$ cat src/rtl/uart_rx_cfg.sv
// UART receive path: synchronised, majority-filtered RXD, mid-bit sampling from a
// bit-period counter, configurable deframing and a ready/ACK result register.
module uart_rx_cfg #(
    parameter int DATA_BITS    = 8,
    parameter int CLKS_PER_BIT = 16,
    parameter int PARITY_EN    = 0,
    parameter int PARITY_ODD   = 0,
    parameter int STOP_BITS    = 1
) (
    input  logic                 CLK,
    input  logic                 RST,
    input  logic                 RXD,
    input  logic                 ACK,
    output logic [DATA_BITS-1:0] DQ,
    output logic                 RX_READY,
    output logic                 PERR,
    output logic                 FERR,
    output logic                 OVR
);

    localparam int   H   = CLKS_PER_BIT / 2;
    localparam int   CW  = $clog2(CLKS_PER_BIT);
    localparam logic ODD = (PARITY_ODD != 0);

    typedef enum logic [2:0] {S_IDLE, S_START, S_DATA, S_PARITY, S_STOP} state_t;

    logic [1:0]           sync_q;
    logic [2:0]           taps_q;
    logic                 filt_q;
    logic [5:0]           fill_q;
    logic                 armed_q, armed_d;
    state_t               state_q, state_d;
    logic [CW-1:0]        cnt_q, cnt_d;
    logic [3:0]           bit_q, bit_d;
    logic [DATA_BITS-1:0] sh_q, sh_d;
    logic                 par_q, par_d;
    logic                 facc_q, facc_d;
    logic [DATA_BITS-1:0] dq_q, dq_d;
    logic                 rdy_q, rdy_d, perr_q, perr_d, ferr_q, ferr_d, ovr_q, ovr_d;
    logic                 sample, done;

    // fill_q marks when FILT no longer carries reset-loaded ones.
    always_ff @(posedge CLK) begin
        if (RST) begin
            sync_q <= '1;
            taps_q <= '1;
            filt_q <= 1'b1;
            fill_q <= '0;
        end else begin
            sync_q <= {sync_q[0], RXD};
            taps_q <= {taps_q[1:0], sync_q[1]};
            filt_q <= (taps_q[0] & taps_q[1]) | (taps_q[0] & taps_q[2]) | (taps_q[1] & taps_q[2]);
            fill_q <= {fill_q[4:0], 1'b1};
        end
    end

    always_ff @(posedge CLK) begin
        if (RST) begin
            state_q <= S_IDLE;
            cnt_q   <= '0;
            bit_q   <= '0;
            sh_q    <= '0;
            par_q   <= 1'b0;
            facc_q  <= 1'b0;
            armed_q <= 1'b0;
            dq_q    <= '0;
            rdy_q   <= 1'b0;
            perr_q  <= 1'b0;
            ferr_q  <= 1'b0;
            ovr_q   <= 1'b0;
        end else begin
            state_q <= state_d;
            cnt_q   <= cnt_d;
            bit_q   <= bit_d;
            sh_q    <= sh_d;
            par_q   <= par_d;
            facc_q  <= facc_d;
            armed_q <= armed_d;
            dq_q    <= dq_d;
            rdy_q   <= rdy_d;
            perr_q  <= perr_d;
            ferr_q  <= ferr_d;
            ovr_q   <= ovr_d;
        end
    end

    always_comb begin
        state_d = state_q;
        cnt_d   = cnt_q;
        bit_d   = bit_q;
        sh_d    = sh_q;
        par_d   = par_q;
        facc_d  = facc_q;
        armed_d = armed_q;
        dq_d    = dq_q;
        rdy_d   = rdy_q;
        perr_d  = perr_q;
        ferr_d  = ferr_q;
        ovr_d   = ovr_q;
        done    = 1'b0;
        sample  = (cnt_q == CW'(CLKS_PER_BIT - 1));

        unique case (state_q)
            S_IDLE: begin
                cnt_d = '0;
                // A start needs a genuine high level first, so a low line after reset is ignored.
                if (fill_q[5] && filt_q) armed_d = 1'b1;
                if (armed_q && !filt_q) begin
                    state_d = S_START;
                    armed_d = 1'b0;
                end
            end
            S_START: begin
                if (cnt_q == CW'(H - 1)) begin
                    cnt_d   = '0;
                    bit_d   = '0;
                    par_d   = 1'b0;
                    facc_d  = 1'b0;
                    state_d = filt_q ? S_IDLE : S_DATA;
                end else begin
                    cnt_d = cnt_q + CW'(1);
                end
            end
            default: begin
                if (!sample) begin
                    cnt_d = cnt_q + CW'(1);
                end else begin
                    cnt_d = '0;
                    if (state_q == S_DATA) begin
                        sh_d  = {filt_q, sh_q[DATA_BITS-1:1]};
                        par_d = par_q ^ filt_q;
                        if (bit_q == 4'(DATA_BITS - 1)) begin
                            bit_d   = '0;
                            state_d = (PARITY_EN != 0) ? S_PARITY : S_STOP;
                        end else begin
                            bit_d = bit_q + 4'd1;
                        end
                    end else if (state_q == S_PARITY) begin
                        par_d   = par_q ^ filt_q;
                        state_d = S_STOP;
                    end else begin
                        facc_d = facc_q | ~filt_q;
                        if (bit_q == 4'(STOP_BITS - 1)) begin
                            done    = 1'b1;
                            state_d = S_IDLE;
                        end else begin
                            bit_d = bit_q + 4'd1;
                        end
                    end
                end
            end
        endcase

        // A completion coinciding with ACK consumes the old character, so no overrun.
        if (done) begin
            dq_d   = sh_q;
            perr_d = (PARITY_EN != 0) && (par_q != ODD);
            ferr_d = facc_q | ~filt_q;
            ovr_d  = rdy_q & ~ACK;
            rdy_d  = 1'b1;
        end else if (ACK && rdy_q) begin
            rdy_d = 1'b0;
            ovr_d = 1'b0;
        end
    end

    assign DQ       = dq_q;
    assign RX_READY = rdy_q;
    assign PERR     = perr_q;
    assign FERR     = ferr_q;
    assign OVR      = ovr_q;

endmodule

$ cat config.mk
export PLATFORM = asap7
export DESIGN_NAME = uart_rx_cfg
export DESIGN_NICKNAME = d
export VERILOG_FILES = /design/src/rtl/uart_rx_cfg.sv
export SDC_FILE = /design/constraint.sdc
export NUM_CORES = 1
export LEC_CHECK = 0
export BUFFER_PORTS_ARGS = -buffer_cell BUFx2_ASAP7_75t_R
export CORE_MARGIN = 2
export CORE_UTILIZATION = 40
export CORNER = TC
export CTS_BUF_LIST = BUFx4_ASAP7_75t_R
export DETAILED_ROUTE_END_ITERATION = 8
export HOLD_SLACK_MARGIN = 2.0
export PLACE_DENSITY = 0.62
export SLEW_MARGIN = 10
export SYNTH_ARGS = -nofsm -noshare
export SYNTH_HDL_FRONTEND = slang
export SYNTH_SLANG_ARGS = --single-unit
$ cat constraint.sdc
# times in ps, capacitances in fF
create_clock -name CLK -period 310 [get_ports CLK]
set_clock_uncertainty 20 [all_clocks]
set_input_delay 62 -clock CLK [delete_from_list [all_inputs] [get_ports CLK]]
set_output_delay 62 -clock CLK [all_outputs]
set_load 2 [all_outputs]
== Word-level counts from Yosys, hierarchy flattened ==
Cells that the tools add are included.

* Memories: 0
* Latch bits: 0
* Output and inout bits: 12
* ROM bits: 0
* Flip-flop bits (word level): 44
* Bits in writable memories: 0
* Input port bits: 4

* Add/subtract/negate cells: 2
* $mul: 0
* $lt $le $gt $ge: 0
* Equality and inequality tests: 13
* Divide/modulo/power cells: 0
* Reduce and logical (&&, ||, !) cells: 17
* Mux-type cells: 35
* Shift-type cells: 0
* Bitwise gates (word level): 11

{| class="wikitable"
|+ Operator list
! cell !! count
|-
| $mux W4 || 8
|-
| $mux W3 || 7
|-
| $pmux W4 S2 || 2
|-
| $mux W1 || 15
|-
| $reduce_and A5 Y1 || 3
|-
| $add A4 B1 Y4 const B || 2
|-
| $eq A4 B3 Y1 const B || 2
|-
| $eq A3 B2 Y1 const B || 2
|-
| $ne A3 B2 Y1 const B || 2
|-
| $pmux W3 S2 || 1
|-
| $reduce_bool A2 Y1 || 3
|-
| $reduce_bool A5 Y1 || 1
|-
| $and A1 B1 Y1 || 4
|-
| $eq A4 B4 Y1 const B || 1
|-
| $logic_not A4 Y1 || 1
|-
| $ne A2 B1 Y1 const B || 2
|-
| $ne A2 B2 Y1 const B || 2
|-
| $ne A4 B1 Y1 const B || 1
|-
| $not A1 Y1 || 4
|-
| $eq A3 B1 Y1 const B || 1
|-
| $logic_and A1 B1 Y1 || 3
|-
| $logic_not A3 Y1 || 1
|-
| $or A1 B1 Y1 || 3
|-
| $reduce_and A3 Y1 || 1
|-
| 6 further kinds || 6
|}

== Depth between registers and ports, before layout ==
Gate-level depths: netlist of run 1.

* Depth after elaboration: 7
* Depth in mapped cells: 7
* Gate-level depth less buffers: 5

== Worst setup path before layout of run 1 ==
Ideal clock, no wire load.

* Path kind: flip-flop to flip-flop
* Start point: reg cnt_q[0]
* End point: reg ovr_q, in the netlist OVR
* Path slack: 27.5 ps
* Library setup time: 20.2 ps
* Data arrival time: 242.4 ps
* Stages on the path, launching flop included: 6
* Period minus slack after synthesis: 282.5 ps
* Path through: DFFHQNx1 OR4x2 INVx2 AND3x1 OA21x2 OA211x2

* Longest elaborated chain between the ends: 4
* Elaborated cells on any way between the ends: 5

{| class="wikitable"
|+ Ends and longest elaborated chain
! element !! line !! text
|-
| from (decl) || 33 || <nowiki>logic [CW-1:0] cnt_q, cnt_d;</nowiki>
|-
| from (signal assigned) || 73 || <nowiki>cnt_q <= cnt_d;</nowiki>
|-
| $eq A4 B4 Y1 (*) || 101 || <nowiki>sample = (cnt_q == CW'(CLKS_PER_BIT - 1));</nowiki>
|-
| $mux W1 (*) || 125 || <nowiki>if (!sample) begin</nowiki>
|-
| $mux W1 (*) || 103 || <nowiki>unique case (state_q)</nowiki>
|-
| $mux W1 / $reduce_bool A2 Y1 (equally long branches) || - ||
|-
| to (signal assigned) || 83 || <nowiki>ovr_q <= ovr_d;</nowiki>
|-
| to (decl) || 39 || <nowiki>logic rdy_q, rdy_d, perr_q, perr_d, ferr_q, ferr_d, ovr_q, ovr_d;</nowiki>
|}

Every way passes the cells marked *; elsewhere a longest branch is shown, timed or not.
A chain may end at the register's enable or synchronous reset.

== Worst setup path in the final report of run 1 ==
* Start point: reg cnt_q[0]
* End point: reg bit_q[2]

* Longest elaborated chain between the ends: 3
* Elaborated cells on any way between the ends: 5

{| class="wikitable"
|+ Ends and longest elaborated chain
! element !! line !! text
|-
| $eq A4 B3 Y1 / $eq A4 B4 Y1 (equally long branches) || 114, 101 ||
|-
| $ne A2 B2 Y1 (no line) / $reduce_bool A2 Y1 (equally long branches) || - ||
|-
| $reduce_and A5 Y1 (no line) (*) || - ||
|-
| to (signal assigned) || 74 || <nowiki>bit_q <= bit_d;</nowiki>
|-
| to (decl) || 34 || <nowiki>logic [3:0] bit_q, bit_d;</nowiki>
|}

Marked as above.

==> results of run 1 <==
-- synthesized netlist by cell type, drive strengths merged --
cell | count | area, um^2
DFFHQN | 44 | 12.8
OR4 | 5 | 0.525
BUF | 9 | 0.773
TIELO | 1 | 0.0437
NOR2 | 14 | 1.22
AOI21 | 3 | 0.350
MAJ | 1 | 0.131
OR2 | 3 | 0.262
AOI211 | 1 | 0.175
NOR3 | 1 | 0.160
AOI221 | 1 | 0.204
AND2 | 3 | 0.262
OA21 | 9 | 0.919
OAI21 | 4 | 0.467
AND4 | 3 | 0.321
OR3 | 4 | 0.350
AOI22 | 1 | 0.146
AND3 | 6 | 0.525
INV | 30 | 1.33
OA211 | 19 | 2.22
XOR2 | 1 | 0.160
AO221 | 2 | 0.292
NAND2 | 20 | 1.75
AO21 | 11 | 0.962
-- path summary, 6_finish.rpt --
path,slack (ps),endpoint,depth (start not counted)
setup / recovery,21,bit_q[2],5
hold / removal,6,sync_q[0],2
setup reg to reg,21,bit_q[2],5
hold reg to reg,26,taps_q[0],1
-- flip-flops by register name, summed over array words and instances (netlist names) --
register and flops:
DQ 8, sh_q 8, fill_q 6, bit_q 4
cnt_q 4, state_q 3, taps_q 3, sync_q 2
FERR 1, OVR 1, RX_READY 1, armed_q 1
facc_q 1, filt_q 1
-- per-layer routing --
metal | vias to the layer above | part of all wire | track usage
M1 | 691 | - | -
M2 | 828 | 0.45 | 0.0738
M3 | 49 | 0.46 | 0.0609
M4 | 9 | 0.058 | 0.0147
M5 | 0 | 0.019 | 0.00795
M6 | 0 | 0 | 0
M7 | - | 0 | 0
-- kinds of logic (layout without fill, tap and decap cells) --
| logic type | Yosys count | count (layout) | synth area share |
|---|---|---|---|
| flip-flops | 44 | 44 | 0.486 |
| AO/OA/AOI/OAI | 51 | 51 | 0.217 |
| AND/OR/NAND/NOR | 59 | 59 | 0.204 |
| adder cells (fa/ha/maj) | 1 | 1 | 0.00498 |
| XOR/XNOR | 1 | 1 | 0.00608 |
| buffers and inverters | 39 | 59 | 0.0796 |
| other | 1 | 1 | 0.00166 |
-- worst max-delay path, cell delays in order, from the launching register on --
cell and delay [ps]:
DFFHQNx1 71, OR4x2 61, AOI22x1 25, OAI21x1 28, OA211x2 39, OA211x2 38
-- power by group through the flow --
stage                     Sequential [mW]  Clock (mW)  Combinational [mW]
after floorplan                     0.177           0             0.00936
after global placement              0.178           0              0.0110
after detailed placement            0.178           0              0.0109
after CTS                           0.170      0.0839              0.0109
after global routing                0.170      0.0892              0.0115
final                               0.170      0.0823              0.0108
-- area by class of cell --
| type | instances | area [um^2] |
|---|---|---|
| tie | 1 | 0.0437 |
| inverter | 30 | 1.33 |
| clock inverter | 2 | 0.117 |
| fill | 347 | 33.4 |
| tap | 58 | 1.69 |
| multi-input combinational | 112 | 11.4 |
| sequential | 44 | 12.8 |
| clock buffer | 5 | 0.510 |
| timing repair buffer | 22 | 1.72 |
-- through the flow --
step / util / setup WS, ps / power, mW / hold WS [ps] / instance area (um^2)
2_1_floorplan: - / 27.5 / 0.187 / 25.7 / 26.4
3_3_place_gp: 0.461 / 28.9 / 0.189 / 27.1 / 29.0
3_5_place_dp: 0.461 / 27.6 / 0.188 / 26.0 / 29.0
4_1_cts: 0.470 / 22.9 / 0.265 / 5.13 / 29.6
5_1_grt: 0.470 / 13.9 / 0.271 / 2.81 / 29.6
6_report: 0.470 / 21.0 / 0.264 / 6.25 / 29.6
==> run_results.csv, run 1 <==
group,metric,value,unit
critical_path,cp_data_required_time,342,ps
detailed_routing,vias,1577,
synthesis,yosysSeqAreaShare,0.486,
global_route,grt_pass1_vias,1473,
critical_path,crit_path_start,"cnt_q[0]",
synthesis,synthCells,196,
clock_tree,cts_buffer_depth,2,
critical_path,cp_max_fo,6,
clock_tree,cts_tree,"built",
timing,fin_crit,289,ps
clock_tree,cts_setup_buffers,0,
critical_path,reg2reg_from,"cnt_q[0]",
power_and_ir_drop,switching_share,0.227,
synthesis,yosys_warnings,1,
detailed_routing,wl_m3,175,um
clock_tree,cts_hold_buf,0,
min_path,min_path_type,"in -> reg",
synthesis,synth_area_per_cell,0.135,um^2
power_and_ir_drop,combinationalPowerShare,0.041,
timing,rsz0062_at_grt,"false",
placed_design,gp_congestion,0.525,
finish,final_cell_mix,"DFFHQNx1 (44), INVx1 (29), NAND2x1 (20), OA211x2 (19)",
global_route,grt_pass1_wl,645,um
critical_path,worstSetupEndpointType,"flip-flop",
detailed_routing,wl_per_cell,1.38,um
timing,setup-tns-final,0,ps
min_path,hold_start,"RXD",
detailed_routing,via_per_inst,5.76,
run,cap_viol_max_count,0,
synthesis,syn-num-nets,200,
timing,hold_viol,0,
die,io_pins,16,
synthesis,ys_seq_elements,44,
global_route,grt_max_degree,21,
clock_tree,clk_latency,57,ps
clock_tree,cts_root_buf,"BUFx4",
global_route,grt_overflow_total,0,
power_and_ir_drop,vdd_drop_max,2.55,mV
clock_tree,ctsResizeCount,0,
critical_path,arrival,321,ps
status,status,"complete, no violations",
critical_path,startpoint_type,"flip-flop",
die,die-area,147,um^2
timing,post-route-period-util,0.932,
clock_tree,cts_max_level,2,
detailed_routing,routed-wl-m4,22,um
critical_path,worstSetupPathType,"reg -> reg",
finish,layout_commonest_cell,"DFFHQNx1",
timing,worst_pin_slew,113,ps
power_and_ir_drop,p_seq_frac,0.647,
timing,setup_viol,0,
placed_design,place_inst,267,
power_and_ir_drop,pwr-share-clk,0.312,
die,core-area,63.0,um^2
power_and_ir_drop,power_density,8890,mW/mm^2
die,rows,29,
clock_tree,cts_sinks,44,
finish,layout.nets,220,
timing,relSlewSlack,0.648,
power_and_ir_drop,power.leakage,28.1,nW
detailed_routing,remaining_drc_errors,0,
placed_design,io_buffers,14,
finish,area_growth,12.4,%
detailed_routing,ant_nets,0,
detailed_routing,firstDrtPassIters,4,
synthesis,synth_cell_types,29,
synthesis,netlist_area,26.4,um^2
detailed_routing,m2_length,170,um
power_and_ir_drop,netSwitchingPower,0.0597,mW
timing,fmaxAchievable,3460,MHz
die,start_util,0.419,
detailed_routing,drtIter0Drc,72,
timing,drv_slew,0,
detailed_routing,wirelength,377,um
clock_tree,cts_made_buffers,5,
die,dieHeight,12.1,um
global_route,grt_use_total,0.0323,
placed_design,dp_hpwl,280,um
power_and_ir_drop,intPower,0.204,mW
die,die_width,12.1,um
clock_tree,path_clk_slew,25,ps
finish,num_antenna_cells,0,
finish,layout.cells.non_filler,274,
finish,drive_above_1_share,0.315,
Note: power is estimated with default switching activity, not from simulation.
==> run 2, diff against run 1 <==
--- a/config.mk
+++ b/config.mk
@@ -5,6 +5,7 @@
 export SDC_FILE = /design/constraint.sdc
 export NUM_CORES = 1
 export LEC_CHECK = 0
+export ABC_AREA = 1
 export BUFFER_PORTS_ARGS = -buffer_cell BUFx2_ASAP7_75t_R
 export CORE_MARGIN = 2
 export CORE_UTILIZATION = 40
==> run_results.csv, run 2 <==
group,metric,value,unit
critical_path,reg2reg_depth,6,
critical_path,slowest_delay,81,ps
global_route,grtUsagem3,0.0640,
global_route,grt_use_total,0.0340,
placed_design,dp_hpwl,303,um
timing,worst_pin_slew,98.1,ps
critical_path,rrSetupSlack,36,ps
critical_path,crit_path_start,"state_q[1]",
global_route,grt_pass1_vias,1609,
detailed_routing,remaining_drc_errors,0,
die,core-area,71.4,um^2
min_path,hold-path-endpoint,"sync_q[0]",
global_route,grt_max_degree,25,
timing,hold_viol,0,
synthesis,yosysSeqAreaShare,0.434,
die,io_pins,16,
detailed_routing,vias,1699,
power_and_ir_drop,vdd_drop_max,2.09,mV
global_route,grt_pass1_wl,725,um
placed_design,io_buffers,14,
synthesis,synth_cell_types,29,
die,dieHeight,12.6,um
critical_path,critPathBufInv,1,
global_route,grt_util_m2,0.0773,
detailed_routing,wl_per_cell,1.34,um
critical_path,arrival,297,ps
synthesis,synth.most_common_cell,"DFFHQNx1",
synthesis,yosys_warnings,1,
critical_path,worstSetupPathType,"reg -> reg",
finish,drive_above_1_share,0.276,
power_and_ir_drop,power_density,9010,mW/mm^2
detailed_routing,via_per_inst,5.64,
synthesis,syn-num-nets,228,
min_path,worst_hold_path.num_cells,2,
clock_tree,ctsResizeCount,0,
synthesis,yosysTopAreaCell,"DFFHQNx1",
critical_path,crit_path_cell_trace,"NAND3x2, INVx1, AO21x2, NOR2x2, NAND2x1, AOI21x1",
finish,fillers,345,
synthesis,netlist_area,29.6,um^2
synthesis,synthCells,224,
clock_tree,cts_root_buf,"BUFx4",
detailed_routing,drtIter0Drc,50,
finish,area_growth,9.96,%
clock_tree,cts_setup_buffers,0,
die,start_util,0.414,
die,rows,31,
critical_path,startpoint_type,"flip-flop",
detailed_routing,wirelength,402,um
clock_tree,path_clk_slew,25,ps
critical_path,crit_family,"flip-flops",
clock_tree,cts_max_level,2,
placed_design,place_inst,294,
clock_tree,cts_hold_buf,0,
finish,layout_commonest_cell,"DFFHQNx1",
finish,num_antenna_cells,0,
timing,relSlewSlack,0.693,
global_route,gr-usage-m4,0.0154,
synthesis,synthTopCellsByCount,"DFFHQNx1 (44), INVx1 (37), NAND2x1 (24), AOI21x1 (22), NOR2x1 (18)",
timing,drv_slew,0,
detailed_routing,firstDrtPassIters,4,
critical_path,critical-path-slowest-cell,"DFFHQNx1",
timing,setup_viol,0,
synthesis,ys_async_sr_fraction,0,
finish,register_area,12.8,um^2
min_path,hold_start,"RXD",
timing,fmaxAchievable,3640,MHz
power_and_ir_drop,power.leakage,29.9,nW
run,cap_viol_max_count,0,
min_path,min_path_type,"in -> reg",
synthesis,synthTopCellsByArea,"DFFHQNx1 (43%), AOI21x1 (8.7%), NAND2x1 (7.1%)",
finish,multi_input_comb_area,14.1,um^2
timing,setup_slack,35.5,ps
critical_path,reg2reg_from,"state_q[1]",
die,die-area,159,um^2
timing,rsz0062_at_grt,"false",
global_route,busiest_layer,"M2",
placed_design,post-place-ws,33.9,ps
clock_tree,cts_made_buffers,5,
critical_path,cp_max_fo,8,
global_route,grt_overflow_total,0,
critical_path,crit-reg2reg-capture,"bit_q[3]",
clock_tree,cts_tree,"built",
finish,layout.nets,243,
finish,final_cell_mix,"DFFHQNx1 (44), INVx1 (37), NAND2x1 (24), AOI21x1 (22), NOR2x1 (18)",
clock_tree,cts_buffer_depth,2,
timing,fin_crit,274,ps
status,status,"complete, no violations",
timing,post-route-period-util,0.885,
detailed_routing,ant_nets,0,
synthesis,synthFlopType,"DFFHQNx1",
synthesis,ys_seq_elements,44,
clock_tree,clk_latency,57,ps
critical_path,worstSetupEndpointType,"flip-flop",
die,die_width,12.6,um
synthesis,synth_area_per_cell,0.132,um^2
clock_tree,cts_sinks,44,
timing,setup-tns-final,0,ps
synthesis,yosysTopAreaCellShare,0.434,
placed_design,gp_congestion,0.533,
critical_path,cp_data_required_time,332,ps
finish,layout.cells.non_filler,301,
-- run 2: cell count changes in the layout (fill, tap and decap cells not counted), moves of 4 or more --
cell     before  now
OAI21x1       4   12
NAND2x2       0    4
AO21x1       11    4
BUFx3         8    2
INVx1        29   37
OR4x1         4    0
NAND2x1      20   24
NOR2x1       14   18
OA211x2      19    9
OR3x1         4    0
AOI21x1       3   22
-- run 2: stage by stage --
step / hold WS, ps / util / area [um^2] / power [mW]
3_3_place_gp: 26.7 / 0.446 / 31.9 / 0.215
3_5_place_dp: 27.2 / 0.446 / 31.9 / 0.215
2_1_floorplan: 25.7 / - / 29.6 / 0.211
5_1_grt: 2.55 / 0.455 / 32.5 / 0.302
4_1_cts: 4.52 / 0.455 / 32.5 / 0.295
6_report: 4.63 / 0.455 / 32.5 / 0.293
-- run 2: metal layers --
| metal | vias up | wire length, um |
|---|---|---|
| M7 | - | 0 |
| M1 | 732 | - |
| M4 | 17 | 21 |
| M2 | 896 | 185 |
| M3 | 54 | 187 |
| M5 | 0 | 8 |
| M6 | 0 | 0 |
-- run 2: cells by family after synthesis --
logic type | Yosys count | share of synthesized area
simple gates | 68 | 0.237
xor+xnor | 1 | 0.00542
buf+inv | 49 | 0.0888
other cells | 1 | 0.00148
flops | 44 | 0.434
compound gates | 61 | 0.233
-- run 2: area by class of cell --
type | instances | share of cell area
sequential | 44 | 0.395
clock buffer | 5 | 0.0157
multi-input combinational | 130 | 0.433
tie | 1 | 0.00135
tap | 62 | 0.0556
inverter | 41 | 0.0587
clock inverter | 2 | 0.00448
timing repair buffer | 16 | 0.0368
-- run 2: worst max-delay path by stage --
| stage | endpoint | slack (ps) | cells after the start |
|---|---|---|---|
| floorplan | state_q[0] | 49 | 7 |
| global placement | DQ[6] | 35 | 6 |
| detailed placement | DQ[7] | 34 | 6 |
| CTS | DQ[5] | 36 | 6 |
| global route | DQ[5] | 22 | 6 |
| finish | bit_q[3] | 36 | 6 |
-- run 2: worst reg2reg max path, stage by stage, from the launching register on --
cell,delay [ps]
DFFHQNx1,81
NAND3x2,47
INVx1,24
AO21x2,41
NOR2x2,23
NAND2x1,14
AOI21x1,13
-- run 2: power by group --
part	total, mW	internal, mW	switching, mW
Clock	0.0857	0.0318	0.0539
Combinational	0.0333	0.0103	0.0230
Sequential	0.174	0.171	0.00339
==> run 3, diff against run 2 <==
--- a/config.mk
+++ b/config.mk
@@ -10,7 +10,6 @@
 export CORE_MARGIN = 2
 export CORE_UTILIZATION = 40
 export CORNER = TC
-export CTS_BUF_LIST = BUFx4_ASAP7_75t_R
 export DETAILED_ROUTE_END_ITERATION = 8
 export HOLD_SLACK_MARGIN = 2.0
 export PLACE_DENSITY = 0.62
==> run_results.csv, run 3 (same netlist as run 2, synthesis figures left out) <==
group,metric,value,unit
status,status,"complete, no violations",
clock_tree,cts_root_buf,"BUFx2",
finish,area_growth,11.4,%
clock_tree,cts_tree,"built",
critical_path,worstSetupEndpointType,"flip-flop",
clock_tree,cts_setup_buffers,0,
clock_tree,path_clk_slew,38,ps
detailed_routing,wirelength,402,um
die,dieHeight,12.6,um
critical_path,startpoint_type,"flip-flop",
timing,setup_viol,0,
clock_tree,cts_max_level,2,
detailed_routing,firstDrtPassIters,2,
finish,fin_area,32.9,um^2
timing,hold_viol,0,
finish,layout_commonest_cell,"DFFHQNx1",
global_route,grt_max_degree,25,
finish,final_util,0.461,
detailed_routing,ant_nets,0,
power_and_ir_drop,power.leakage,30.6,nW
clock_tree,cts_made_buffers,5,
critical_path,reg2reg_from,"cnt_q[0]",
run,cap_viol_max_count,0,
timing,fin_worst_hold_slack,13.9,ps
timing,fmaxAchievable,3580,MHz
placed_design,dp_hpwl,303,um
die,die_width,12.6,um
detailed_routing,wl_per_cell,1.33,um
clock_tree,cts_sinks,44,
finish,final_cell_mix,"DFFHQNx1 (44), INVx1 (37), NAND2x1 (24), AOI21x1 (22), BUFx2 (20)",
critical_path,worstSetupPathType,"reg -> reg",
detailed_routing,remaining_drc_errors,0,
global_route,grt_pass1_wl,722,um
timing,drv_slew,0,
detailed_routing,via_per_inst,5.60,
die,start_util,0.414,
critical_path,cp_max_fo,21,
min_path,min_path_type,"in -> reg",
clock_tree,cts_hold_buf,1,
die,io_pins,16,
die,core-area,71.4,um^2
min_path,hold_start,"ACK",
placed_design,io_buffers,14,
critical_path,cp_data_required_time,334,ps
finish,layout.nets,244,
finish,drive_above_1_share,0.279,
detailed_routing,vias,1691,
placed_design,gp_congestion,0.533,
clock_tree,clk_latency,55,ps
die,die-area,159,um^2
timing,worst_pin_slew,98.2,ps
detailed_routing,drtIter0Drc,62,
timing,setup-tns-final,0,ps
global_route,grt_overflow_total,0,
placed_design,post-place-ws,33.9,ps
critical_path,crit_path_start,"cnt_q[0]",
placed_design,place_area,31.9,um^2
power_and_ir_drop,vdd_drop_max,2.29,mV
critical_path,crit-reg2reg-capture,"DQ[7]",
clock_tree,cts_buffer_depth,2,
global_route,grt_pass1_vias,1612,
clock_tree,ctsResizeCount,0,
critical_path,rrSetupSlack,30,ps
timing,setup_slack,30.3,ps
critical_path,reg2reg_depth,6,
critical_path,arrival,304,ps
finish,num_antenna_cells,0,
die,rows,31,
timing,relSlewSlack,0.693,
timing,rsz0062_at_grt,"false",
power_and_ir_drop,power_density,9790,mW/mm^2
timing,fin_crit,280,ps
critical_path,endpoint,"DQ[7]",
timing,post-route-period-util,0.902,
global_route,grt_use_total,0.0339,
==> run 3: cell types whose count changed in the layout (fill, tap and decap cells not counted), sizes merged <==
| cell | before | now |
|---|---|---|
| BUF | 21 | 24 |
| INV | 43 | 41 |
==> run 3: how the worst min path moves through the flow <==
stage                 to  slack [ps]  depth (start not counted)
2_1_floorplan  sync_q[1]          26                          1
4_1_cts              OVR          13                          3
3_3_place_gp   taps_q[0]          27                          1
3_5_place_dp   sync_q[1]          27                          1
6_report             OVR          14                          3
5_1_grt              OVR           9                          3
==> run 3: through the flow <==
stage | std cells | total power [mW]
floorplan | 224 | 0.211
global placement | 294 | 0.215
detailed placement | 294 | 0.215
CTS | 302 | 0.325
global route | 302 | 0.333
finish | 302 | 0.322
==> run 3: metal layers <==
| layer | track usage | vias up | share of wire | wire length [um] |
|---|---|---|---|---|
| M1 | - | 734 | - | - |
| M2 | 0.0775 | 896 | 0.46 | 186 |
| M3 | 0.0636 | 44 | 0.46 | 185 |
| M7 | 0 | - | 0 | 0 |
| M6 | 0 | 0 | 0 | 0 |
| M4 | 0.0145 | 17 | 0.052 | 21 |
| M5 | 0.00955 | 0 | 0.020 | 8 |
==> run 3: layout make-up <==
class	count	area (um^2)
Fill cell	349	38.5
Multi-Input combinational cell	130	14.1
Sequential cell	44	12.8
Inverter	41	1.91
Tap cell	62	1.81
Timing Repair Buffer	17	1.27
Clock buffer	7	1.01
Tie cell	1	0.0437
==> run 3: worst max-delay path: stages, from the launching register on <==
cell and delay (ps):
DFFHQNx1 78, NOR2x2 27, AND2x4 30, NAND2x2 17
NOR2x2 40, AOI21x1 23, OA21x2 25
==> run 3: report_power, final <==
| part | leakage [nW] | total [mW] | internal, mW | switching [mW] |
|---|---|---|---|---|
| logic | 19.6 | 0.0335 | 0.0105 | 0.0231 |
| clock network | 1.36 | 0.115 | 0.0619 | 0.0535 |
| registers | 9.64 | 0.174 | 0.170 | 0.00339 |
| total | 30.6 | 0.322 | 0.242 | 0.0799 |
